--- config.mk ---
export PLATFORM = asap7
export DESIGN_NAME = regfile_op_sequencer
export DESIGN_NICKNAME = d
export VERILOG_FILES = /design/src/rtl/regfile_seq_pkg.sv /design/src/rtl/regfile_seq_alu.sv /design/src/rtl/regfile_op_sequencer.sv
export SDC_FILE = /design/constraint.sdc
export NUM_CORES = 1
export LEC_CHECK = 0
export BUFFER_PORTS_ARGS = -buffer_cell BUFx3_ASAP7_75t_R
export CAP_MARGIN = 20
export CORE_AREA = 1 1 10.3 10.5
export CORNER = TC
export DETAILED_ROUTE_END_ITERATION = 7
export DIE_AREA = 0 0 11.3 11.5
export PLACE_DENSITY = 0.77
export SLEW_MARGIN = 20
export SYNTH_ARGS = -nofsm -noshare
export SYNTH_HDL_FRONTEND = slang
export SYNTH_SLANG_ARGS = --single-unit
--- constraint.sdc ---
# times in ps, capacitances in fF
create_clock -name clk -period 425 [get_ports clk]
set_clock_uncertainty 15 [all_clocks]
set_input_delay 21.25 -clock clk [delete_from_list [all_inputs] [get_ports clk]]
set_output_delay 21.25 -clock clk [all_outputs]
set_load 1 [all_outputs]
--- src/rtl/regfile_seq_pkg.sv ---
// Shared opcodes and FSM state encoding for the register-file operation sequencer.
package regfile_seq_pkg;

    localparam int unsigned OP_W = 3;

    localparam logic [OP_W-1:0] OP_NOP = 3'd0;
    localparam logic [OP_W-1:0] OP_ADD = 3'd1;
    localparam logic [OP_W-1:0] OP_SUB = 3'd2;
    localparam logic [OP_W-1:0] OP_AND = 3'd3;
    localparam logic [OP_W-1:0] OP_OR  = 3'd4;
    localparam logic [OP_W-1:0] OP_XOR = 3'd5;
    localparam logic [OP_W-1:0] OP_MOV = 3'd6;
    localparam logic [OP_W-1:0] OP_LDI = 3'd7;

    typedef enum logic [2:0] {
        ST_IDLE   = 3'd0,
        ST_READ   = 3'd1,
        ST_EXEC   = 3'd2,
        ST_WRITE  = 3'd3,
        ST_RETIRE = 3'd4
    } seq_state_e;

endpackage

--- src/rtl/regfile_seq_alu.sv ---
// Combinational ALU: result and carry (carry-out for ADD, not-borrow for SUB, else 0).
module regfile_seq_alu
    import regfile_seq_pkg::*;
#(
    parameter int unsigned DATA_W = 8
) (
    input  logic [OP_W-1:0]   op,
    input  logic [DATA_W-1:0] a,
    input  logic [DATA_W-1:0] b,
    input  logic [DATA_W-1:0] imm,
    output logic [DATA_W-1:0] result,
    output logic              carry
);

    localparam logic [DATA_W:0] One = (DATA_W + 1)'(1);

    always_comb begin
        result = '0;
        carry  = 1'b0;
        unique case (op)
            OP_NOP: result = '0;
            OP_ADD: {carry, result} = {1'b0, a} + {1'b0, b};
            OP_SUB: {carry, result} = {1'b0, a} + {1'b0, ~b} + One;
            OP_AND: result = a & b;
            OP_OR:  result = a | b;
            OP_XOR: result = a ^ b;
            OP_MOV: result = a;
            OP_LDI: result = imm;
            default: result = '0;
        endcase
    end

endmodule

--- src/rtl/regfile_op_sequencer.sv ---
// Sequences one register-to-register op at a time: accept, read, execute, write back.
// Optional flag outputs flag_z/flag_c are built when REGFILE_SEQ_FLAGS_EN is defined.
module regfile_op_sequencer
    import regfile_seq_pkg::*;
#(
    parameter int unsigned DATA_W = 8,
    parameter int unsigned ADDR_W = 4
) (
    input  logic              clk,
    input  logic              rst,
    input  logic              instr_valid,
    output logic              instr_ready,
    input  logic [OP_W-1:0]   instr_op,
    input  logic [ADDR_W-1:0] instr_dst,
    input  logic [ADDR_W-1:0] instr_srca,
    input  logic [ADDR_W-1:0] instr_srcb,
    input  logic [DATA_W-1:0] instr_imm,
    output logic [ADDR_W-1:0] rf_A_sel,
    output logic [ADDR_W-1:0] rf_B_sel,
    input  logic [DATA_W-1:0] rf_A,
    input  logic [DATA_W-1:0] rf_B,
    output logic [ADDR_W-1:0] rf_replaceSel,
    output logic [DATA_W-1:0] rf_replaceData,
    output logic              rf_we,
    output logic              busy,
    output logic              done
`ifdef REGFILE_SEQ_FLAGS_EN
    ,
    output logic              flag_z,
    output logic              flag_c
`endif
);

    seq_state_e        stateQ;
    logic [OP_W-1:0]   opQ;
    logic [ADDR_W-1:0] dstQ;
    logic [DATA_W-1:0] immQ;
    logic [DATA_W-1:0] resultQ;
    logic [DATA_W-1:0] aluResult;
    logic              aluCarry;

    regfile_seq_alu #(
        .DATA_W (DATA_W)
    ) u_alu (
        .op     (opQ),
        .a      (rf_A),
        .b      (rf_B),
        .imm    (immQ),
        .result (aluResult),
        .carry  (aluCarry)
    );

    assign rf_replaceSel  = dstQ;
    assign rf_replaceData = resultQ;

`ifdef REGFILE_SEQ_FLAGS_EN
    logic carryQ;
`else
    logic unusedAluCarry;
    assign unusedAluCarry = aluCarry;
`endif

    always_ff @(posedge clk) begin
        if (rst) begin
            stateQ      <= ST_IDLE;
            opQ         <= OP_NOP;
            dstQ        <= '0;
            immQ        <= '0;
            resultQ     <= '0;
            rf_A_sel    <= '0;
            rf_B_sel    <= '0;
            rf_we       <= 1'b0;
            done        <= 1'b0;
            busy        <= 1'b0;
            instr_ready <= 1'b1;
`ifdef REGFILE_SEQ_FLAGS_EN
            carryQ      <= 1'b0;
            flag_z      <= 1'b0;
            flag_c      <= 1'b0;
`endif
        end else begin
            rf_we <= 1'b0;
            done  <= 1'b0;
            unique case (stateQ)
                ST_IDLE: begin
                    if (instr_valid) begin
                        opQ         <= instr_op;
                        dstQ        <= instr_dst;
                        immQ        <= instr_imm;
                        instr_ready <= 1'b0;
                        busy        <= 1'b1;
                        if (instr_op == OP_NOP) begin
                            stateQ <= ST_RETIRE;
                            done   <= 1'b1;
                        end else if (instr_op == OP_LDI) begin
                            stateQ  <= ST_WRITE;
                            resultQ <= instr_imm;
                            rf_we   <= 1'b1;
                            done    <= 1'b1;
`ifdef REGFILE_SEQ_FLAGS_EN
                            carryQ  <= 1'b0;
`endif
                        end else begin
                            // Selects are the operand-address latch; they hold until the next op.
                            stateQ   <= ST_READ;
                            rf_A_sel <= instr_srca;
                            rf_B_sel <= instr_srcb;
                        end
                    end
                end
                ST_READ: stateQ <= ST_EXEC;
                ST_EXEC: begin
                    resultQ <= aluResult;
                    rf_we   <= 1'b1;
                    done    <= 1'b1;
                    stateQ  <= ST_WRITE;
`ifdef REGFILE_SEQ_FLAGS_EN
                    carryQ  <= aluCarry;
`endif
                end
                ST_WRITE: begin
                    stateQ      <= ST_IDLE;
                    busy        <= 1'b0;
                    instr_ready <= 1'b1;
`ifdef REGFILE_SEQ_FLAGS_EN
                    flag_z      <= (resultQ == '0);
                    flag_c      <= carryQ;
`endif
                end
                ST_RETIRE: begin
                    stateQ      <= ST_IDLE;
                    busy        <= 1'b0;
                    instr_ready <= 1'b1;
                end
                default: begin
                    stateQ      <= ST_IDLE;
                    busy        <= 1'b0;
                    instr_ready <= 1'b1;
                end
            endcase
        end
    end

endmodule

==> flow_summary.yaml, run 1 <==
sta:
  setup_viol: 0
  fmax_mhz: 3111
  post-route-min-period_ps: 321.5
  setup-tns-final_ps: 0
  hold_violations: 0
  worstMarginPinSlew_ps: 170.7
  rsz0062_at_grt: "false"
  slew_viol_final: 0
  timing.final.crit_share_pct: 75.64
  setup_slack_ps: 103.5
  slew_headroom_pct: 46.67
  whs_ps: 5.312
die:
  start_util_pct: 49.91
  die_y_um: 11.50
  die_x_um: 11.30
  dieArea_um2: 130.0
  rows: 34
  core_area_um2: 84.77
  io_pins: 66
worst_setup_path:
  worst-path-max-fanout: 16
  cp.required_ps: 452
  startpoint_type: "flip-flop"
  r2r_setup_slack_ps: 104
  crit_arrival_ps: 348
  end_kind: "flip-flop"
  path_class: "flip-flop to flip-flop"
cts:
  clock-sinks: 38
  tritoncts: "done"
  clk_latency_ps: 54
  cts.clk_slew.worst_paths_ps: 35
  cts_resized: 0
  clockBufferDepth: 2
  numCtsBuffers: 5
  cts-root-buf: "BUFx2"
  htreeDepth: 2
hold_path:
  hp-class: "input pin to flip-flop"
layout:
  area_growth_pct: 24.09
  fillers: 434
  regArea_um2: 11.08
  diodes: 0
  fin_cells: 520
  drive_gt1_share_pct: 51.11
  multi_input_area_um2: 26.39
  fin_nets: 496
  final_cell_area_um2: 52.50
global_route:
  use_m3_pct: 17.66
  grt_busiest_layer: "M2"
  grt-ovfl-total: 0
  grt_usage_pct: 8.684
  grt_first_pass_wirelength_um: 1496
  grt_max_degree: 31
  grtUsagem2_pct: 19.58
  grt_util_m4_pct: 1.800
  grt_pass1_vias: 3272
drt:
  dr.pass1.iters: 4
  ant_nets: 0
  drt-vias-per-instance: 6.781
  drt-initial-drc-count: 122
  wl_per_cell_um: 1.762
  drt-total-wl_um: 916
  drc: 0
  vias: 3526
power:
  vdd_drop_max_uv: 2174
  p_leak_nw: 45.21
  power_density_nw_per_um2: 6653
logic_synthesis:
  synth_top_area_cell: "DFFHQNx1"
  synth_top_area_share_pct: 26.19
  synthTopCellsByArea: "DFFHQNx1, OA211x2, NAND2x1, INVx1, AO21x1"
  yosysUniqueCellTypes: 40
  synthFlopType: "DFFHQNx1"
  ys_seq_area_share_pct: 26.19
  syn-num-nets: 393
  syn_area_um2: 42.31
  synth-async-reset-ratio_pct: 0
  synth_seq_cells: 38
  avgSynthCellArea_um2: 0.1216
  synth_cells: 348
  yosysWarnings: 1
place:
  dpl_worst_slack_ps: 105.5
  detailed_place_hpwl_um: 657.9
  place.port_buffers: 65
  place_area_um2: 47.66
  gp_congestion: 0.5475
  place_inst: 461
run:
  cap_violations: 0
run_status:
  status: "completed"
==> critical path, stage by stage (launching register included) <==
cell and delay, ps:
DFFHQNx1 85, AND4x1 71, AND2x4 45, NAND2x1 13
OA211x2 37, OR3x1 31, INVx1 9
==> path summary, 6_finish.rpt <==
kind | cells past startpoint | from | to
worst max-delay path | 6 | stateQ[1] | rf_replaceData[0]
worst min-delay path | 4 | instr_valid | instr_ready
worst max register to register | 6 | stateQ[1] | rf_replaceData[0]
worst min register to register | 2 | instr_ready | instr_ready
==> synthesized netlist by cell type, types with 2 or more instances <==
| master | instances |
|---|---|
| FAx1 | 3 |
| AO31x2 | 4 |
| OR2x2 | 3 |
| AND2x2 | 14 |
| AND4x1 | 4 |
| NAND3x1 | 2 |
| NOR2x1 | 10 |
| OA211x2 | 36 |
| BUFx12f | 2 |
| AND3x1 | 15 |
| OA21x2 | 15 |
| NAND2x1 | 32 |
| OR4x1 | 6 |
| INVx1 | 47 |
| OR2x4 | 8 |
| OAI21x1 | 2 |
| INVx2 | 2 |
| BUFx2 | 11 |
| MAJx2 | 4 |
| AO221x1 | 7 |
| BUFx3 | 4 |
| AOI211x1 | 2 |
| AOI21x1 | 4 |
| XOR2x2 | 6 |
| AO22x1 | 6 |
| NOR3x1 | 2 |
| DFFHQNx1 | 38 |
| AO32x1 | 3 |
| BUFx6f | 6 |
| OR3x1 | 14 |
| AO21x1 | 22 |
| XNOR2x2 | 6 |
==> repair_timing <==
item                      4_1_cts  5_1_grt
setup buffers                   0        0
hold buffers                   51        0
hold endpoints to repair       33        0
==> flip-flops by register name (all words and copies together), names as in the netlist <==
name	flops
done	1
immQ	8
stateQ	3
rf_B_sel	4
rf_replaceData	8
instr_ready	1
rf_we	1
busy	1
rf_A_sel	4
rf_replaceSel	4
opQ	3
==> metal layers <==
layer | vias to the layer above | part of all wire (%) | wire length, um
M1 | 1407 | - | -
M2 | 1858 | 37 | 336
M3 | 215 | 49 | 447
M4 | 46 | 9.7 | 89
M5 | 0 | 4.7 | 43
M6 | 0 | 0 | 0
M7 | - | 0 | 0
==> layout by cell type (no fill, tap or decap), drive strengths merged, types with 6 or more instances in the layout <==
cell      n
AND2     15
AO221     7
AND3     15
XOR2      6
OR4       6
OR2      11
AO22      6
BUF     128
NOR2     11
OA21     15
OR3      14
XNOR2     6
INV      49
DFFHQN   38
AO21     22
OA211    36
NAND2    32
==> metrics by stage <==
| stage | util, % | power, mW |
|---|---|---|
| 2_1_floorplan | - | 0.2347 |
| 3_3_place_gp | 56.23 | 0.2579 |
| 3_5_place_dp | 56.23 | 0.2592 |
| 4_1_cts | 61.94 | 0.3494 |
| 5_1_grt | 61.94 | 0.3593 |
| 6_report | 61.94 | 0.3493 |
==> cell families (layout without fill, tap and decap cells) <==
group                      after synthesis  in the layout  synth area share (%)
xor gates and xnor gates                12             12                 4.549
adders and majority gates                7              7                 2.688
buffers and inverters                   73            177                 11.44
DFF                                     38             38                 26.19
and+or+nand+nor                        112            112                 25.02
AOI/OAI and AO/OA                      106            106                 30.12
==> layout make-up <==
cell class | instances | area share (%)
Sequential cell | 38 | 21.11
Timing Repair Buffer | 120 | 18.58
Multi-Input combinational cell | 237 | 50.26
Tap cell | 68 | 3.777
Inverter | 49 | 4.138
Clock buffer | 8 | 2.138
==> where the power goes <==
group | total (mW) | switching, mW | internal [mW]
Sequential | 0.132 | 0.0102 | 0.122
Clock | 0.0856 | 0.0363 | 0.0493
Combinational | 0.132 | 0.0578 | 0.0742
Power figures use the tool's default switching activity.
==> run 2: changes to the inputs <==
Clock period 425 ps to 327 ps, I/O delays scaled along.
==> run 2 against run 1 <==
Against the previous run: global-route usage fell by 0.051 points; worst setup slack got worse by 90 ps; die area did not move; final cell count rose by 0.96%; sequential power rose by 28%; non-clock buffer count rose by 5; count of clock-buffer cells in the layout did not move; total power rose by 30%; clock power rose by 31%; routed wire length rose by 0.11%; critical path depth fell by 1; largest cell class unchanged.
==> flow_summary.yaml, run 2 (synthesis gave the netlist of run 1 again) <==
worst_setup_path:
  crit_arrival_ps: 340
  r2r_end: "rf_B_sel[2]"
  cp.required_ps: 354
  startpoint_type: "flip-flop"
  path_class: "flip-flop to flip-flop"
  timing.rr.start: "stateQ[1]"
  r2r_setup_slack_ps: 14
  critPathTopFamily: "simple AND/OR/NAND/NOR gates"
  path_common_cell: "OR3x1"
  end_kind: "flip-flop"
  cpPeakStageDelay_ps: 86
  worst-path-max-fanout: 16
  startpoint: "stateQ[1]"
  cpMaxStageDelayCell: "DFFHQNx1"
  crit_buf_inv: 1
  critical_path.cell_chain: "INVx1, OR3x1, OR3x1, NAND2x1, OA211x2"
  reg2regPathDepth: 5
drt:
  vias: 3533
  drt-total-wl_um: 917
  drt-vias-per-instance: 6.730
  wl_m4_um: 78
  drt-initial-drc-count: 140
  wl_per_cell_um: 1.747
  m2Wirelength_um: 359
  dr.pass1.iters: 4
  wl_m3_um: 445
  drc: 0
  ant_nets: 0
layout:
  area_growth_pct: 25.02
  diodes: 0
  utilization_pct: 62.40
  fin_nets: 501
  fillers: 441
  final_cell_mix: "BUFx3, BUFx2, INVx1"
  final_cell_area_um2: 52.90
  drive_gt1_share_pct: 51.64
  final_common_cell: "BUFx3"
  multi_input_area_um2: 26.39
  fin_cells: 525
  regArea_um2: 11.08
cts:
  numCtsBuffers: 5
  clock-sinks: 38
  tritoncts: "done"
  cts-root-buf: "BUFx2"
  htreeDepth: 2
  clockBufferDepth: 2
  cts_resized: 0
  clk_latency_ps: 54
  cts.clk_slew.worst_paths_ps: 37
run_status:
  status: "completed"
global_route:
  grt_pass1_vias: 3266
  grt_usage_pct: 8.632
  grt-ovfl-total: 0
  grt_max_degree: 25
  grt_first_pass_wirelength_um: 1493
power:
  p_leak_nw: 45.74
  power_density_nw_per_um2: 8614
  total_power_mw: 0.4557
  vdd_drop_max_uv: 2877
place:
  gp_congestion: 0.5407
  place_area_um2: 47.84
  place.port_buffers: 65
  dpl_worst_slack_ps: 10.11
  place_inst: 463
  detailed_place_hpwl_um: 654.6
die:
  die_y_um: 11.50
  io_pins: 66
  start_util_pct: 49.91
  rows: 34
  die_x_um: 11.30
  dieArea_um2: 130.0
  core_area_um2: 84.77
sta:
  rsz0062_at_grt: "false"
  hold_violations: 0
  setup_slack_ps: 13.95
  fmax_mhz: 3194
  post-route-min-period_ps: 313.0
  slew_viol_final: 0
  setup_viol: 0
  slew_headroom_pct: 58.31
  worstMarginPinSlew_ps: 133.4
  timing.final.crit_share_pct: 95.73
  setup-tns-final_ps: 0
  whs_ps: 5.448
run:
  cap_violations: 0
hold_path:
  hold_path_end: "rf_B_sel[0]"
  hp-start: "instr_srcb[0]"
  whs_path_depth: 4
  hp-class: "input pin to flip-flop"
run 2: worst reg2reg max path: stages (launching register included):
cell and delay [ps]:
DFFHQNx1 86, INVx1 26, OR3x1 37, OR3x1 76, NAND2x1 30, OA211x2 31
run 2: timing repair:
| action | 4_1_cts | 5_1_grt |
|---|---|---|
| hold buffers | 54 | 0 |
| setup buffers | 0 | 0 |
| hold endpoints to repair | 34 | 0 |
run 2: cell type report:
type | count | share of cell area (%)
well taps | 68 | 3.749
clock buffers | 8 | 2.122
multi-input cells | 237 | 49.89
inverters | 49 | 4.107
repair buffers | 125 | 19.18
flip-flops and latches | 38 | 20.95
run 2: power breakdown:
group          internal [mW]  leakage, nW  total (mW)  switching, mW
clock                 0.0641         1.50       0.112         0.0478
combinational         0.0975         35.7       0.175         0.0778
sequential             0.158         8.55       0.169         0.0107
total                  0.319         45.7       0.456          0.136
run 2: worst max-delay path by stage:
| stage | endpoint | cells past startpoint |
|---|---|---|
| finish | rf_B_sel[2] | 5 |
| global route | rf_B_sel[2] | 5 |
| CTS | rf_A_sel[1] | 5 |
| detailed placement | rf_replaceData[5] | 11 |
| global placement | rf_replaceData[5] | 11 |
| floorplan | rf_A_sel[1] | 8 |
run 2: per-layer routing:
metal  vias up  share of wire, %  track usage (%)
M5           0               3.8            2.849
M3         212                49            16.78
M2        1867                39            20.87
M7           -                 0                0
M1        1418                 -                -
M6           0                 0                0
M4          36               8.5            1.674
==> run 3: changes to the inputs <==
Settings changed: CAP_MARGIN 20 to default, CORE_AREA 1 1 10.3 10.5 to 1 1 14.2 14.4, DIE_AREA 0 0 11.3 11.5 to 0 0 15.2 15.4, GPL_TIMING_DRIVEN from default to 0, PLACE_DENSITY 0.77 to 0.47.
==> run 3 against run 2 <==
Against the previous run: sequential power hardly changed; first-iteration DRC count is 56% lower; hold slack worse by 4.4 ps; sequential share of layout area is 0.72 points lower; core utilization is 31 points lower; critical path depth is 3 higher; design area is 3.6% higher; total power is 5.3% lower; flip-flop and latch count stayed put; critical path type unchanged; largest power group unchanged; highest routed layer unchanged.
==> flow_summary.yaml, run 3 (synthesis gave the netlist of run 1 again) <==
run_status:
  status: "completed"
sta:
  whs_ps: 1.046
  setup_slack_ps: 21.13
  post-route-min-period_ps: 305.9
  worstMarginPinSlew_ps: 75.41
  hold_violations: 0
  timing.final.crit_share_pct: 93.54
  slew_headroom_pct: 76.44
  setup_viol: 0
  slew_viol_final: 0
  rsz0062_at_grt: "false"
  setup-tns-final_ps: 0
  fmax_mhz: 3269
run:
  cap_violations: 0
worst_setup_path:
  crit_arrival_ps: 336
  critPathTopFamily: "simple AND/OR/NAND/NOR gates"
  r2r_end: "rf_B_sel[2]"
  path_class: "flip-flop to flip-flop"
  r2r_setup_slack_ps: 21
  cpPeakStageDelay_ps: 76
  worst-path-max-fanout: 10
  cp.required_ps: 357
  critical_path.cell_chain: "NAND2x1, OR3x1, BUFx6f, OR3x1, BUFx6f, BUFx12f, NAND2x1, OA211x2"
  end_kind: "flip-flop"
  cpMaxStageDelayCell: "DFFHQNx1"
  crit_buf_inv: 3
  timing.rr.start: "stateQ[0]"
  startpoint_type: "flip-flop"
  reg2regPathDepth: 8
layout:
  drive_gt1_share_pct: 52.58
  fin_cells: 564
  diodes: 0
  utilization_pct: 31.56
  final_cell_mix: "BUFx2, BUFx3, INVx1"
  fillers: 845
  final_cell_area_um2: 54.79
  fin_nets: 511
  area_growth_pct: 29.50
cts:
  cts.clk_slew.worst_paths_ps: 22
  clk_latency_ps: 55
  tritoncts: "done"
  htreeDepth: 2
  clockBufferDepth: 2
  numCtsBuffers: 5
  cts_resized: 0
  clock-sinks: 38
  cts-root-buf: "BUFx4"
  cts_setup_buffers: 0
hold_path:
  hold_path_end: "instr_ready"
  hp-start: "instr_valid"
  whs_path_depth: 4
  hp-class: "input pin to flip-flop"
global_route:
  grt_first_pass_wirelength_um: 1716
  grt_max_degree: 11
  grt_pass1_vias: 3410
  grt-ovfl-total: 0
  grt_usage_pct: 5.577
die:
  dieArea_um2: 234.1
  die_x_um: 15.20
  start_util_pct: 24.37
  io_pins: 66
  core_area_um2: 173.6
  rows: 49
  die_y_um: 15.40
place:
  place.port_buffers: 60
  place_area_um2: 50.42
  dpl_worst_slack_ps: 2.009
  detailed_place_hpwl_um: 804.9
  place_inst: 506
  gp_congestion: 0.5249
drt:
  drc: 0
  wl_per_cell_um: 1.899
  drt-total-wl_um: 1071
  vias: 3507
  dr.pass1.iters: 3
  drt-initial-drc-count: 61
  ant_nets: 0
  drt-vias-per-instance: 6.218
power:
  p_leak_nw: 47.60
  power_density_nw_per_um2: 7872
  total_power_mw: 0.4313
  vdd_drop_max_uv: 2247
## run 3: changes by cell type in the layout (fill, tap and decap cells not counted), sizes merged
cell	previous run	this run
BUF	133	142
## run 3: how the worst max path moves through the flow
stage,from,to,slack (ps),cells past startpoint
final,stateQ[0],rf_B_sel[2],21,8
after global routing,stateQ[0],rf_B_sel[2],9,8
after CTS,stateQ[0],rf_B_sel[2],22,8
after detailed placement,rf_B[0],rf_replaceData[5],2,11
after global placement,rf_B[0],rf_replaceData[5],0.4,11
after floorplan,stateQ[0],rf_A_sel[1],34,8
## run 3: timing repair
| item | in CTS | in global routing |
|---|---|---|
| endpoints found under the setup margin | 0 | 0 |
| endpoints found under the hold margin | 33 | 0 |
| hold buffers | 51 | 0 |
## run 3: layer usage
layer	global-route usage, %	vias up	routed length, um
M2	13.66	1894	471
M3	10.69	147	489
M4	1.340	30	73
M1	-	1436	-
M6	0	0	0
M5	1.477	0	36
M7	0	-	0
## run 3: power by group
group	total (mW)	switching [mW]	internal [mW]	leakage, nW
combinational	0.185	0.0809	0.104	38.3
clock	0.0778	0.0440	0.0338	0.733
sequential	0.169	0.0102	0.158	8.55
total	0.431	0.135	0.296	47.6
## run 3: tightest hold or removal path, delay by kind of cell
family | cells | cell delay [ps]
buffers and inverters | 2 | 32
AND/OR/NAND/NOR | 1 | 28
AO/OA/AOI/OAI | 1 | 10
## run 3: cell type report
cell class	instances	area [um2]	area share, %
Inverter	49	2.172	3.965
Clock buffer	7	0.6561	1.197
Buffer	24	2.668	4.870
Tap cell	98	2.858	5.216
Multi-Input combinational cell	237	26.39	48.16
Sequential cell	38	11.08	20.22
Timing Repair Buffer	111	8.967	16.37
